$ cat config.mk
export PLATFORM = asap7
export DESIGN_NAME = reg_file_sb
export DESIGN_NICKNAME = d
export VERILOG_FILES = /design/src/rtl/reg_file_sb.sv
export SDC_FILE = /design/constraint.sdc
export NUM_CORES = 2
export LEC_CHECK = 0
export BUFFER_PORTS_ARGS = -buffer_cell BUFx2_ASAP7_75t_R
export CAP_MARGIN = 10
export CORE_MARGIN = 1
export CORE_UTILIZATION = 60
export CORNER = BC
export DETAILED_ROUTE_END_ITERATION = 16
export PLACE_DENSITY = 0.87
export SLEW_MARGIN = 25
export SYNTH_ARGS = -nofsm -noshare
export SYNTH_HDL_FRONTEND = slang
export SYNTH_SLANG_ARGS = --single-unit
$ cat constraint.sdc
# times in ps, capacitances in fF
create_clock -name clk -period 425 [get_ports clk]
set_input_delay 63.75 -clock clk [delete_from_list [all_inputs] [get_ports clk]]
set_output_delay 63.75 -clock clk [all_outputs]
set_load 2 [all_outputs]
$ cat src/rtl/reg_file_sb.sv
// Parametrised register file with two writeback ports, write-through bypass and
// a per-register busy scoreboard used by decode to stall hazarded reads.
module reg_file_sb #(
  parameter int DATA_W   = 32,
  parameter int ADDR_W   = 5,
  parameter int NUM_RD   = 2,
  parameter int ZERO_REG = 1
) (
  input  logic                     clk,
  input  logic                     SYS_reset_n,
  input  logic [NUM_RD*ADDR_W-1:0] rd_addr,
  output logic [NUM_RD*DATA_W-1:0] rd_data,
  output logic [NUM_RD-1:0]        rd_busy,
  input  logic                     wr_en,
  input  logic [ADDR_W-1:0]        wr_addr,
  input  logic [DATA_W-1:0]        wr_data,
  input  logic                     lw_en,
  input  logic [ADDR_W-1:0]        lw_addr,
  input  logic [DATA_W-1:0]        lw_data,
  input  logic                     issue_en,
  input  logic [ADDR_W-1:0]        issue_addr,
  output logic [ADDR_W:0]          busy_cnt,
  output logic                     err_collide,
  input  logic [ADDR_W-1:0]        dbg_addr,
  output logic [DATA_W-1:0]        dbg_data
);

  localparam int DEPTH = 2 ** ADDR_W;
  localparam bit ZR_EN = (ZERO_REG != 0);

  logic [DATA_W-1:0] mem_q [DEPTH];
  logic [DEPTH-1:0]  busy_q, busy_d;
  logic [ADDR_W:0]   cnt_q, cnt_d;
  logic              err_q, err_d;

  logic wr_ok_s, lw_ok_s, issue_ok_s, collide_s, set_new_s, clr_old_s;

  // Qualify write/issue requests: writes and busy marks to a hardwired r0 are dropped.
  always_comb begin
    wr_ok_s    = wr_en && !(ZR_EN && (wr_addr == '0));
    lw_ok_s    = lw_en && !(ZR_EN && (lw_addr == '0));
    issue_ok_s = issue_en && !(ZR_EN && (issue_addr == '0));
    collide_s  = wr_ok_s && lw_ok_s && (wr_addr == lw_addr);
  end

  // Scoreboard next state; the set term is OR-ed last so a new producer wins over a clear.
  always_comb begin
    busy_d = '0;
    for (int i = 0; i < DEPTH; i++) begin
      busy_d[i] = (issue_ok_s && (issue_addr == ADDR_W'(i))) ||
                  (busy_q[i] && !(lw_en && (lw_addr == ADDR_W'(i))));
    end
    set_new_s = issue_ok_s && !busy_q[issue_addr];
    clr_old_s = lw_en && busy_q[lw_addr] && !(issue_ok_s && (issue_addr == lw_addr));
    cnt_d     = cnt_q + {{ADDR_W{1'b0}}, set_new_s} - {{ADDR_W{1'b0}}, clr_old_s};
    err_d     = err_q | collide_s;
  end

  // Scoreboard, busy population and sticky collision flag.
  always_ff @(posedge clk or negedge SYS_reset_n) begin
    if (!SYS_reset_n) begin
      busy_q <= '0;
      cnt_q  <= '0;
      err_q  <= 1'b0;
    end else begin
      busy_q <= busy_d;
      cnt_q  <= cnt_d;
      err_q  <= err_d;
    end
  end

  // Register array; on a same-address collision the main port's data is kept.
  always_ff @(posedge clk or negedge SYS_reset_n) begin
    if (!SYS_reset_n) begin
      for (int i = 0; i < DEPTH; i++) begin
        mem_q[i] <= '0;
      end
    end else begin
      if (wr_ok_s) begin
        mem_q[wr_addr] <= wr_data;
      end
      if (lw_ok_s && !collide_s) begin
        mem_q[lw_addr] <= lw_data;
      end
    end
  end

  for (genvar g = 0; g < NUM_RD; g++) begin : g_rd
    logic [ADDR_W-1:0] ra_s;
    logic [DATA_W-1:0] rdat_s;

    assign ra_s = rd_addr[g*ADDR_W +: ADDR_W];

    // Read mux with write-through bypass, main port taking priority over long-latency.
    always_comb begin
      if (ZR_EN && (ra_s == '0)) begin
        rdat_s = '0;
      end else if (wr_en && (wr_addr == ra_s)) begin
        rdat_s = wr_data;
      end else if (lw_en && (lw_addr == ra_s)) begin
        rdat_s = lw_data;
      end else begin
        rdat_s = mem_q[ra_s];
      end
    end

    assign rd_data[g*DATA_W +: DATA_W] = rdat_s;
    assign rd_busy[g] = busy_q[ra_s] & ~(lw_en & (lw_addr == ra_s));
  end

  assign busy_cnt    = cnt_q;
  assign err_collide = err_q;
  assign dbg_data    = mem_q[dbg_addr];

endmodule

==> tab_implementation.tex <==
\begin{tabular}{lr}
\hline
Metric & Value \\
\hline
\multicolumn{2}{l}{\textbf{STA}} \\
\quad Slew at the pin closest to its max-slew limit & 281 ps \\
\quad Shortest period the worst path allows & roughly 440 ps \\
\quad Final Hold Vio Count & 0 \\
\quad Final worst slack & -16.3 ps \\
\quad Fin. max-slew vios & 0 \\
\quad Final period util & 104\% \\
\quad Slew Limit Headroom & between 10\% and 20\% \\
\quad Maximum frequency from static timing analysis & between 2 and 2.5 GHz \\
\quad Setup TNS Final & -141 ps \\
\quad Post-Route Skew & 6.57 ps \\
\quad Finish-stage setup viols & 24 \\
\multicolumn{2}{l}{\textbf{Cells and area}} \\
\quad Fill cell instance count of the final layout & slightly above 10000 \\
\quad Final-stage net count & roughly 11000 \\
\quad Final Core Density & about 63\% \\
\quad Post-route design area & around 0.0014 sq mm \\
\quad Share of final-layout standard cells stronger than drive strength 1 & $\sim$29\% \\
\quad Layout overhead on the synthesized area & 4.83\% \\
\quad Antenna diode count & 0 \\
\multicolumn{2}{l}{\textbf{Power}} \\
\quad Peak ir drop on the vdd network & 7.36 mV \\
\quad Pwr Total & between 0.015 and 0.02 W \\
\quad PwrDens & 12300 mW/mm\^{}2 \\
\quad Lkg Pwr & about 720 nW \\
\multicolumn{2}{l}{\textbf{Drt}} \\
\quad Routed M4 length & between 10 and 15 mm \\
\quad 1st-iter DRT viols & 7596 \\
\quad WL/cell & between 4 and 5 um \\
\quad Final WL & $\sim$52 mm \\
\quad Via density per instance & approximately 11 \\
\quad Overall via count from detail\_route & $\sim$130k \\
\quad M3 routed WL & 22.1 mm \\
\quad Number of nets still failing antenna checks after routing & 0 \\
\quad Initial DRT Pass Iterations & 6 \\
\quad DRT M2 WL & around 9.6 mm \\
\quad DRC violation count after routing & 0 \\
\multicolumn{2}{l}{\textbf{Place}} \\
\quad Post-Place Setup Slack & between 15 and 20 ps \\
\quad HPWL Detailed & around 33 mm \\
\quad Instance area after placement & 0.00134 sq mm \\
\quad GP Congestion & roughly 0.7 \\
\quad Port bufs & about 200 \\
\multicolumn{2}{l}{\textbf{Critical path}} \\
\quad Stages on the worst setup path & 12 \\
\quad Critical path buffers and inverters & 5 \\
\quad Crit-path max cell delay & 51 ps \\
\quad Element type at the critical path start & input port \\
\quad Worst R2R Start & busy\_q[11] \\
\quad Startpoint of the worst setup timing path & rd\_addr[0] \\
\quad Critical Path AT & around 380 ps \\
\quad CP max FO & between 40 and 50 \\
\quad Reg2reg end & busy\_cnt[4] \\
\quad Critical Path Most Common Cell & AO21x1\_ASAP7\_75t\_R \\
\quad Endpoint type of the worst setup path & output pin \\
\quad Critical path capture point & rd\_data[29] \\
\quad Worst path slowest cell & OA211x2\_ASAP7\_75t\_R \\
\quad Crit path cell chain & BUFx5 -> INVx5 -> BUFx3 -> BUFx6f -> OA211x2 -> AO21x1 -> OA211x2 -> AO21x1 -> AO21x1 -> AO21x1 -> OA211x2 -> BUFx2 \\
\quad Endpoint required time on the critical path & 361 ps \\
\quad Reg2Reg Depth & 13 \\
\quad Type of the worst setup path & input port to output pin \\
\quad Worst reg2reg setup slack & 95 ps \\
\quad Top cell family by delay on the critical path & compound AO/OA/AOI/OAI gates \\
\multicolumn{2}{l}{\textbf{Logic synthesis}} \\
\quad Post-synth top area share & 29.8\% \\
\quad Average cell area after synthesis & between 0.1 and 0.15 sq um \\
\quad Sequential fraction of the synthesis area & roughly 30\% \\
\quad Number of warnings reported in the yosys synthesis log & 1 \\
\quad Commonest cells in the synthesized netlist & NAND2x1\_ASAP7\_75t\_R, BUFx2\_ASAP7\_75t\_R, OA211x2\_ASAP7\_75t\_R \\
\quad Number of unique standard cell types used by synthesis & 42 \\
\quad Leading cell types by total area after synthesis & DFFASRHQNx1\_ASAP7\_75t\_R, AO221x1\_ASAP7\_75t\_R, OA211x2\_ASAP7\_75t\_R \\
\quad Number of synthesized register bits & just over 1000 \\
\quad Post-synthesis instance total & about 11000 \\
\quad Most common cell in the netlist & NAND2x1\_ASAP7\_75t\_R \\
\quad Post-synthesis instance area & between 0.001 and 0.0015 sq mm \\
\quad Most used flip-flop cell after synthesis & DFFASRHQNx1\_ASAP7\_75t\_R \\
\quad Post-synthesis async set-or-reset flop share & 100\% \\
\quad Post-synthesis cell type with the largest combined area & DFFASRHQNx1\_ASAP7\_75t\_R \\
\multicolumn{2}{l}{\textbf{Die}} \\
\quad Die outline height & a little under 50 um \\
\quad Die span in x & $\sim$49 um \\
\quad Placeable Area & between 0.002 and 0.0025 sq mm \\
\quad Num ports & approximately 200 \\
\quad Full die area & around 0.0024 sq mm \\
\quad Rows & 172 \\
\quad Starting utilization of the core area & between 60\% and 70\% \\
\multicolumn{2}{l}{\textbf{Global routing}} \\
\quad Largest net degree at the start of global routing & 104 \\
\quad First-pass GRT wire length & about 71 mm \\
\quad GR Overflow Total & 0 \\
\quad Number of global-route vias before repair & 106000 \\
\quad Total Routing Usage GR & 25.0\% \\
\multicolumn{2}{l}{\textbf{Worst hold path}} \\
\quad Hold path startpoint & issue\_addr[4] \\
\quad Min-Delay Path Class & input port to register \\
\quad Cell depth of the worst min-delay path & 3 \\
\multicolumn{2}{l}{\textbf{Outcome}} \\
\quad Status & complete, but fails checks \\
\quad Failing checks & setup timing \\
\multicolumn{2}{l}{\textbf{Clock network}} \\
\quad CTS Buf Count & 55 \\
\quad Later-pin clock latency in the skew report & 85 ps \\
\quad \# H-tree levels & 2 \\
\quad Clock tree from TritonCTS & done \\
\quad Maximum root-to-sink buffer count & 3 \\
\quad Library cell used as clock root buffer & BUFx16f\_ASAP7\_75t\_R \\
\quad Clock transition at the registers of the reported paths & 18 ps \\
\quad Sink count of the clock tree & between 1000 and 1500 \\
\multicolumn{2}{l}{\textbf{Run}} \\
\quad Max-cap check violation count & 0 \\
\hline
\end{tabular}
[where the power goes]
part,switching [W],internal (W)
Clock,0.00149,0.00196
Combinational,0.00315,0.00399
Sequential,0.00147,0.00483
[how the worst min path moves through the flow]
stage | endpoint
global route | busy_q[24]
global placement | busy_q[0]
finish | busy_q[2]
detailed placement | busy_q[0]
CTS | busy_q[24]
floorplan | busy_q[0]
[flip-flops by register name (all words and copies together), names as in the netlist]
name / count
err_collide: 1
busy_q: 32
busy_cnt: 6
mem_q: 992
[cell usage in the layout (no fill, tap or decap), types with 136 or more instances in the layout]
cell                     count
TIEHIx1_ASAP7_75t_R       1031
DFFASRHQNx1_ASAP7_75t_R   1031
OA21x2_ASAP7_75t_R         972
INVx1_ASAP7_75t_R          762
NOR2x1_ASAP7_75t_R        1141
OA211x2_ASAP7_75t_R       1173
BUFx3_ASAP7_75t_R          327
AND2x2_ASAP7_75t_R         136
OR3x1_ASAP7_75t_R          389
AO221x1_ASAP7_75t_R       1053
NAND2x1_ASAP7_75t_R       1260
AND3x1_ASAP7_75t_R         234
BUFx6f_ASAP7_75t_R         201
BUFx2_ASAP7_75t_R          197
AO21x1_ASAP7_75t_R         966
[per-stage QoR]
step,std cells,hold slack (ps)
6_report,11700,18.6
2_1_floorplan,11800,38.8
3_5_place_dp,11600,42.2
5_1_grt,11700,15.8
3_3_place_gp,11600,42.2
4_1_cts,11700,5.11
[tightest hold or removal path, delay by kind of cell]
family / cells / cell delay (ps)
AOI/OAI and AO/OA: 1 / 17
buffers and inverters: 1 / 18
and+or+nand+nor: 1 / 16
[routing by layer]
layer  up-vias  share of wire, %  track usage, %
M1       38600                 -               -
M2       62300                18            45.4
M3       21000                42            46.0
M4        4896                27            17.8
M5         669                11            14.4
M6          76               1.5            1.22
M7           -              0.45           0.914
[area by class of cell]
type | instances | area [sq um] | share of cell area [%]
clock buffers | 73 | 27.1 | 1.97
clock inverters | 27 | 4.21 | 0.307
inverters | 772 | 34.0 | 2.48
multi-input cells | 7600 | 784 | 57.1
flip-flops and latches | 1031 | 391 | 28.5
well taps | 431 | 12.6 | 0.915
tie cells | 1031 | 45.1 | 3.28
repair buffers | 733 | 75.3 | 5.48
[repair_timing]
item                                   in CTS  in global routing
gates resized for setup                     0                 13
setup buffers                               0                  2
setup endpoints to repair                   0                 11
endpoints found under the hold margin       9                  0
hold buffers                                3                  0
[logic make-up (layout without fill, tap and decap cells)]
family / Yosys count / in the layout / share of synthesized area, %
AOI/OAI and AO/OA: 4333 / 4333 / 37.8
xor gates and xnor gates: 28 / 28 / 0.343
adders and majority gates: 1 / 1 / 0.0156
buffers and inverters: 2119 / 1605 / 10.4
DFF: 1031 / 1031 / 29.8
other: 1 / 1031 / 0.00334
and+or+nand+nor: 3238 / 3238 / 21.7
No activity file was read; power rests on OpenSTA's default activity.
